<file path="src/rtl/triangle_monitor.sv">
// Locks onto a 0..TOP,TOP..0,0 bounce-counter stream and flags deviations; all outputs registered, one cycle after the consuming edge.
// No backpressure (sample taken only when sample_valid); define TRIANGLE_MONITOR_PERIOD_EN to enable valley-to-valley period measurement.
module triangle_monitor #(
  parameter int WIDTH = 4
) (
  input  logic             clock,
  input  logic             reset,
  input  logic [WIDTH-1:0] sample,
  input  logic             sample_valid,
  output logic             locked,
  output logic             direction,
  output logic             peak,
  output logic             valley,
  output logic             mismatch,
  output logic [7:0]       err_count,
  output logic [WIDTH+1:0] period
);

  localparam logic [WIDTH-1:0] TOP  = {WIDTH{1'b1}};
  localparam logic [WIDTH-1:0] ZERO = '0;
  localparam logic [WIDTH-1:0] ONE  = WIDTH'(1);

  typedef enum logic [2:0] {
    ACQ0     = 3'd0,
    ACQ1     = 3'd1,
    UP       = 3'd2,
    TOP_HOLD = 3'd3,
    DOWN     = 3'd4,
    BOT_HOLD = 3'd5
  } state_t;

  state_t           state, state_nxt;
  logic [WIDTH-1:0] prev;
  logic [WIDTH-1:0] expected;
  logic             match;
  logic             in_lock;
  logic             locked_nxt, direction_nxt;
  logic             peak_nxt, valley_nxt, mismatch_nxt;

  assign in_lock = (state == UP) || (state == TOP_HOLD) ||
                   (state == DOWN) || (state == BOT_HOLD);

  always_ff @(posedge clock) begin
    if (reset) begin
      state <= ACQ0;
    end else begin
      state <= state_nxt;
    end
  end

  // Endpoint samples go straight to the hold states, so UP never sees prev==TOP and DOWN never sees prev==0.
  always_comb begin
    state_nxt = state;
    expected  = prev;
    case (state)
      UP:       expected = prev + ONE;
      TOP_HOLD: expected = TOP;
      DOWN:     expected = prev - ONE;
      BOT_HOLD: expected = ZERO;
      default:  expected = prev;
    endcase
    match = (sample == expected);
    if (sample_valid) begin
      case (state)
        ACQ0: state_nxt = ACQ1;
        ACQ1: begin
          if ((prev != TOP) && (sample == prev + ONE)) begin
            state_nxt = (sample == TOP) ? TOP_HOLD : UP;
          end else if ((prev != ZERO) && (sample == prev - ONE)) begin
            state_nxt = (sample == ZERO) ? BOT_HOLD : DOWN;
          end else if ((sample == prev) && (prev == TOP)) begin
            state_nxt = DOWN;
          end else if ((sample == prev) && (prev == ZERO)) begin
            state_nxt = UP;
          end else begin
            state_nxt = ACQ1;
          end
        end
        UP: begin
          if (!match)              state_nxt = ACQ1;
          else if (sample == TOP)  state_nxt = TOP_HOLD;
          else                     state_nxt = UP;
        end
        TOP_HOLD: state_nxt = match ? DOWN : ACQ1;
        DOWN: begin
          if (!match)              state_nxt = ACQ1;
          else if (sample == ZERO) state_nxt = BOT_HOLD;
          else                     state_nxt = DOWN;
        end
        BOT_HOLD: state_nxt = match ? UP : ACQ1;
        default:  state_nxt = ACQ0;
      endcase
    end
  end

  always_comb begin
    locked_nxt    = (state_nxt == UP) || (state_nxt == TOP_HOLD) ||
                    (state_nxt == DOWN) || (state_nxt == BOT_HOLD);
    direction_nxt = (state_nxt == TOP_HOLD) || (state_nxt == DOWN);
    peak_nxt      = sample_valid && (state == TOP_HOLD) && match;
    valley_nxt    = sample_valid && (state == BOT_HOLD) && match;
    mismatch_nxt  = sample_valid && in_lock && !match;
  end

  always_ff @(posedge clock) begin
    if (reset) begin
      prev      <= '0;
      locked    <= 1'b0;
      direction <= 1'b0;
      peak      <= 1'b0;
      valley    <= 1'b0;
      mismatch  <= 1'b0;
      err_count <= 8'd0;
    end else begin
      locked    <= locked_nxt;
      direction <= direction_nxt;
      peak      <= peak_nxt;
      valley    <= valley_nxt;
      mismatch  <= mismatch_nxt;
      if (sample_valid) begin
        prev <= sample;
      end
      if (mismatch_nxt && (err_count != 8'hFF)) begin
        err_count <= err_count + 8'd1;
      end
    end
  end

`ifdef TRIANGLE_MONITOR_PERIOD_EN
  logic [WIDTH+1:0] per_cnt;
  logic [WIDTH+1:0] period_q;
  logic             seen_valley;

  // The first valley after locking only arms the measurement; later valleys publish count+1.
  always_ff @(posedge clock) begin
    if (reset) begin
      per_cnt     <= '0;
      period_q    <= '0;
      seen_valley <= 1'b0;
    end else if (sample_valid) begin
      if (mismatch_nxt) begin
        per_cnt     <= '0;
        seen_valley <= 1'b0;
      end else if (in_lock) begin
        if (valley_nxt) begin
          if (seen_valley) begin
            period_q <= per_cnt + 1'b1;
          end
          per_cnt     <= '0;
          seen_valley <= 1'b1;
        end else begin
          per_cnt <= per_cnt + 1'b1;
        end
      end
    end
  end

  assign period = period_q;
`else
  assign period = '0;
`endif

endmodule

</file>
<file path="config.mk">
export PLATFORM = asap7
export DESIGN_NAME = triangle_monitor
export DESIGN_NICKNAME = d
export VERILOG_FILES = /design/src/rtl/triangle_monitor.sv
export SDC_FILE = /design/constraint.sdc
export NUM_CORES = 1
export LEC_CHECK = 0
export ABC_AREA = 1
export BUFFER_PORTS_ARGS = -buffer_cell BUFx2_ASAP7_75t_R
export CORE_MARGIN = 1.5
export CORE_UTILIZATION = 25
export CORNER = BC
export DETAILED_ROUTE_END_ITERATION = 8
export PLACE_DENSITY_LB_ADDON = 0.12
export SLEW_MARGIN = 20
export SYNTH_ARGS = -nofsm -noshare
export SYNTH_HDL_FRONTEND = slang
export SYNTH_SLANG_ARGS = --single-unit
</file>
<file path="constraint.sdc">
# times in ps, capacitances in fF
create_clock -name clock -period 329 [get_ports clock]
set_clock_uncertainty 15 [all_clocks]
set_input_delay 16.45 -clock clock [delete_from_list [all_inputs] [get_ports clock]]
set_output_delay 16.45 -clock clock [all_outputs]
set_load 2 [all_outputs]
</file>
==> results.py, run 1 <==
metrics = {
    "setup_path": {
        "path_class": "reg -> reg",
        "start_kind": "register",
        "critical_path_buf_inv_count": 0,
        "crit_fanout": 16,
        "crit_cells": 10,
        "reg2reg_depth": 10,
        "critPathLaunch": "state[0]",
        "crit_chain": "NAND2x1, OAI21x1, NOR2x2, OAI21x1, NAND2x2, XNOR2x1, NAND2x2, OA211x2, AO21x1, AOI21x1",
        "rrSetupSlack_ps": 23,
        "critPathSlowestCell": "DFFHQNx1",
        "slowest_delay_ps": 69,
        "cp-endpoint": "err_count[6]",
        "cp_top_family": "compound AO/OA/AOI/OAI gates",
        "worstSetupEndpointType": "register",
        "cp.required_ps": 339,
        "rr_endpoint": "err_count[6]",
        "r2r_start": "state[0]",
        "cp.arrival_ps": 316,
    },
    "logic_synthesis": {
        "avgSynthCellArea_um2": 0.1182,
        "synth_fa_ha_area_frac": 0,
        "yosys.area_share.simple": 0.3427,
        "ys_types": 33,
        "synth_area_leaders": "DFFHQNx1, XOR2x2, NAND2x1",
        "syn_area_um2": 27.91,
        "synth_common_cells": "INVx1, NAND2x1, NOR2x1, DFFHQNx1, AOI21x1",
        "ys_ff_latch": 20,
        "synth_top_area_share": 0.2090,
        "synth-seq-area-share": 0.2090,
        "synth_comb_area_leader": "simple AND/OR/NAND/NOR gates",
        "synthArstFlopShare": 0,
        "syn_inst": 236,
        "yosysTopAreaCell": "DFFHQNx1",
        "synth_xor_area_frac": 0.1212,
        "synth_compound_area_frac": 0.1991,
        "ys.flop_type": "DFFHQNx1",
        "synth.most_common_cell": "INVx1",
        "yosysWarnings": 1,
    },
    "pwr": {
        "switchingPower_uw": 75.76,
        "vdd_drop_max_uv": 2307,
        "p_total_uw": 221.9,
        "power_density_nw_per_um2": 7153,
        "power.internal_uw": 146.2,
        "p_leak_nw": 19.53,
        "clkPwrFrac": 0.225,
        "power_frac_comb": 0.334,
        "p_seq_frac": 0.441,
        "switching_share": 0.3413,
    },
    "clock_network": {
        "cts_made_buffers": 3,
        "cts_num_sinks": 20,
        "insertion_delay_ps": 35,
        "cts-root-buf": "BUFx2",
        "clock_path_buffers": 2,
        "cts.repair.resized": 0,
        "clk_pin_slew_worst_paths_ps": 27,
        "cts_tree": "built",
        "h-tree-depth": 1,
        "cts_setup_buffers": 0,
    },
    "global_routing": {
        "grt_pass1_wl_um": 851,
        "busiest_layer": "M2",
        "grt_max_degree": 17,
        "grt.overflow.total": 0,
        "grt_pass1_vias": 1722,
        "use_m4": 0.009356,
        "grt_use_total": 0.03661,
        "grtUsagem2": 0.08224,
        "use_m3": 0.07306,
    },
    "sta": {
        "drv_slew": 0,
        "worst_slack_ps": 23.20,
        "slew_headroom": 0.6730,
        "rsz0062_at_grt": "no",
        "fin_crit_sh": 0.9295,
        "worstMarginPinSlew_ps": 104.7,
        "finalHoldViolCount": 0,
        "min_period_ps": 305.8,
        "max_freq_mhz": 3270,
        "finalSetupViolCount": 0,
        "setup-tns-final_ps": 0,
    },
    "placement": {
        "hpwl_um": 429.1,
        "pre_cts_slack_ps": 24.45,
        "portBuffers": 19,
        "place_congestion": 0.5063,
        "placed_cell_area_um2": 30.03,
    },
    "cells_and_area": {
        "drive_gt1_frac": 0.3424,
        "utilization": 0.2872,
        "finalNetCount": 265,
        "final_area_um2": 31.03,
        "area_growth_syn_to_layout_pct": 11.18,
        "antenna_cells": 0,
    },
    "floorplan": {
        "rows": 38,
        "dieArea_um2": 184.0,
        "fp.coreArea_um2": 108.0,
        "die_h_um": 13.57,
        "ioPinCount": 26,
        "die_width_um": 13.57,
        "start_util": 0.2583,
    },
    "outcome": {
        "status": "completed",
    },
    "routing": {
        "route.detailed.drc": 0,
        "viasPerCell": 5.354,
        "final_antenna_net_count": 0,
        "routed_wirelength_um": 532,
        "drt_pass1_iterations": 2,
        "num_vias": 1783,
        "first_iter_violations": 19,
        "wl_per_cell_um": 1.598,
    },
    "flow_run": {
        "drv_cap": 0,
    },
    "min_path": {
        "hold_class": "in -> reg",
    },
}
==> tightest hold or removal path, cell delays in order <==
cell     delay [ps]
BUFx2            20
OAI22x1          10
AOI21x1          10
NOR2x1            8
==> logic make-up after synthesis <==
| kind of cell | Yosys count |
|---|---|
| xor gates and xnor gates | 21 |
| other | 1 |
| DFF | 20 |
| and+or+nand+nor | 90 |
| buffers and inverters | 54 |
| AOI/OAI and AO/OA | 50 |
==> timing repair <==
item,in CTS,in global routing
hold endpoints to repair,13,0
hold buffers,9,0
setup endpoints to repair,0,0
==> per-stage QoR <==
stage | hold WS [ps] | std cells
after floorplan | 6.565 | 241
after global placement | 25.16 | 320
after detailed placement | 25.09 | 320
after CTS | 0.2061 | 333
after global routing | 1.693 | 333
final | 1.479 | 333
==> flip-flops by register name, summed over array words and instances (netlist names) <==
signal / count
err_count: 8
prev: 4
state: 3
direction: 1
locked: 1
mismatch: 1
peak: 1
valley: 1
==> area by class of cell <==
cell class,count,area (um2)
tie cells,6,0.2624
fillers,532,77.01
multi-input cells,161,18.50
well taps,76,2.216
flip-flops and latches,20,5.832
repair buffers,30,2.216
clock buffers,4,0.3353
inverters,36,1.662
==> power groups by stage <==
stage | clock [mW] | sequential (mW) | combinational (mW)
after floorplan | 0 | 0.0987 | 0.0703
after global placement | 0 | 0.102 | 0.0732
after detailed placement | 0 | 0.102 | 0.0724
after CTS | 0.0531 | 0.0980 | 0.0749
after global routing | 0.0543 | 0.0982 | 0.0781
final | 0.0499 | 0.0978 | 0.0742
==> layer usage <==
metal	vias up	wire, um
M1	771	-
M2	953	229
M3	40	265
M4	19	16
M5	0	20
M6	0	0
M7	-	0
==> placed cells by master (no fill, tap or decap), drive strengths merged, types with 8 or more instances in the layout <==
master and instances:
NAND3 12, INV 36, AOI21 17, AO21 8, OA21 9, BUF 34, DFFHQN 20, NAND2 28
AND2 11, OAI21 12, XOR2 16, NOR2 26
==> worst min-delay path by stage <==
stage / from / endpoint / slack (ps) / depth (start not counted)
4_1_cts: sample[2] / prev[2] / 0.2 / 3
2_1_floorplan: sample[1] / prev[1] / 7 / 1
3_3_place_gp: reset / err_count[1] / 25 / 2
3_5_place_dp: reset / err_count[1] / 25 / 2
6_report: sample_valid / state[1] / 1 / 4
5_1_grt: sample[2] / prev[2] / 2 / 3
No activity file was read; power rests on OpenSTA's default activity.
==> inputs of run 2 (changes only) <==
- CORE_UTILIZATION: 25 -> 45
- clock period: 329 -> 260 ps (I/O delays scaled with it)
==> run 2 against run 1 <==
The flow now finishes with violations (setup timing). Worst hold slack improved by 2.1 ps. Cell area increased by 11%. Sequential share of layout area fell by 1.8 points. Sequential power increased by 25%. Die area decreased by 36%. Total power is 32% higher. Critical path depth up 1. Utilization up 29 points. Count of clock-buffer cells in the layout fell by 1. Non-clock buffer count up 37. Largest cell class unchanged.
==> results.py, run 2 (same netlist as run 1, synthesis figures left out) <==
metrics = {
    "outcome": {
        "status": "finished, violations left",
        "failed_checks": "setup timing",
    },
    "min_path": {
        "min_from": "reset",
        "hold_end": "err_count[1]",
        "hold_depth": 4,
        "hold_class": "in -> reg",
    },
    "clock_network": {
        "cts_num_sinks": 20,
        "clock_path_buffers": 2,
        "clk_pin_slew_worst_paths_ps": 29,
        "cts-root-buf": "BUFx2",
        "cts_made_buffers": 3,
        "h-tree-depth": 1,
        "cts_tree": "built",
        "insertion_delay_ps": 36,
    },
    "global_routing": {
        "grt_max_degree": 15,
        "grt_pass1_vias": 1805,
        "grt_pass1_wl_um": 822,
        "grt_use_total": 0.05191,
        "grt.overflow.total": 0,
    },
    "cells_and_area": {
        "stdcell_count": 350,
        "utilization": 0.5815,
        "finalNetCount": 302,
        "final_cell_mix": "INVx1, BUFx2, BUFx3",
        "antenna_cells": 0,
        "largest_reg_flops": 8,
        "fillers": 334,
        "drive_gt1_frac": 0.4490,
        "reg_top3": "err_count x8, prev x4, state x3",
        "area_growth_syn_to_layout_pct": 23.35,
        "regMostFlops": "err_count",
    },
    "routing": {
        "num_vias": 1950,
        "first_iter_violations": 22,
        "wl_per_cell_um": 1.417,
        "final_antenna_net_count": 0,
        "wl_m4_um": 32,
        "drt_pass1_iterations": 4,
        "route.detailed.drc": 0,
        "m2_length_um": 212,
        "routed_wirelength_um": 496,
        "wl_m3_um": 241,
        "viasPerCell": 5.571,
    },
    "floorplan": {
        "dieArea_um2": 118.2,
        "fp.coreArea_um2": 59.19,
        "rows": 28,
        "die_width_um": 10.87,
        "die_h_um": 10.87,
        "start_util": 0.4714,
        "ioPinCount": 26,
    },
    "sta": {
        "finalSetupViolCount": 11,
        "fin_crit_sh": 1.035,
        "worstMarginPinSlew_ps": 102.2,
        "max_freq_mhz": 3715,
        "drv_slew": 0,
        "worst_slack_ps": -9.158,
        "rsz0062_at_grt": "yes",
        "min_period_ps": 269.2,
        "finalHoldViolCount": 0,
        "slew_headroom": 0.6805,
    },
    "setup_path": {
        "cp_top_family": "compound AO/OA/AOI/OAI gates",
        "slowest_delay_ps": 56,
        "crit_fanout": 4,
        "cp.required_ps": 272,
        "crit_chain": "BUFx6f, OAI21x1, NOR2x2, OAI21x1, NAND2x2, XNOR2x1, NAND2x2, OA211x2, BUFx6f, AO21x1, AND2x2",
        "start_kind": "register",
        "cp.arrival_ps": 281,
        "r2r_start": "state[2]",
        "crit_cells": 11,
        "critPathSlowestCell": "DFFHQNx2",
        "critical_path_buf_inv_count": 2,
        "rrSetupSlack_ps": -9,
        "worstSetupEndpointType": "register",
        "rr_endpoint": "err_count[7]",
        "path_class": "reg -> reg",
        "reg2reg_depth": 11,
    },
    "placement": {
        "portBuffers": 19,
        "place_congestion": 0.5068,
        "hpwl_um": 400.8,
        "dpl.cell_count": 332,
    },
    "pwr": {
        "vdd_drop_max_uv": 2706,
        "power_density_nw_per_um2": 8511,
        "p_leak_nw": 24.96,
    },
    "flow_run": {
        "drv_cap": 0,
    },
}
-- run 2: worst min-delay path, cell delays in order --
cell and delay, ps:
BUFx2 10, BUFx2 13, BUFx2 23, AOI21x1 9
-- run 2: per-layer routing --
layer  part of all wire  track usage
M2                 0.43       0.1181
M7                    0            0
M6                    0            0
M3                 0.49       0.1043
M5                0.020     0.008926
M4                0.065      0.01862
-- run 2: report_power, final --
group          switching (mW)  internal [mW]
combinational          0.0587         0.0550
clock                  0.0393         0.0179
sequential            0.00317          0.119
-- run 2: worst max-delay path by stage --
stage,startpoint,end,slack [ps]
after floorplan,state[1],err_count[0],-5
after global placement,state[2],locked,-9
after detailed placement,state[2],err_count[7],-8
after CTS,state[2],err_count[7],-6
after global routing,state[1],err_count[3],-17
final,state[2],err_count[7],-9
-- run 2: layout make-up --
class | instances | area (um2) | area share
timing repair buffer | 67 | 5.905 | 0.1715
inverter | 36 | 1.677 | 0.04871
clock inverter | 1 | 0.07290 | 0.002118
clock buffer | 3 | 0.2187 | 0.006353
tie | 6 | 0.2624 | 0.007624
tap | 56 | 1.633 | 0.04744
sequential | 20 | 5.861 | 0.1703
multi-input combinational | 161 | 18.79 | 0.5460
-- run 2: timing repair --
item	in CTS	in global routing
setup buffers	2	2
hold buffers	10	0
resized for setup	9	3
hold endpoints to repair	13	0
pin swaps	3	8
setup endpoints to repair	11	12
-- run 2: stage by stage --
step	hold WS [ps]	worst slack [ps]	area [um2]	TNS (ps)	total power, mW
2_1_floorplan	3.115	-5.273	28.18	-10.77	0.2148
3_3_place_gp	20.88	-9.411	32.60	-71.94	0.2333
3_5_place_dp	21.74	-8.456	32.60	-68.76	0.2334
4_1_cts	1.981	-6.411	34.07	-40.46	0.2930
5_1_grt	2.795	-16.97	34.42	-151.3	0.3025
6_report	3.601	-9.158	34.42	-64.36	0.2930
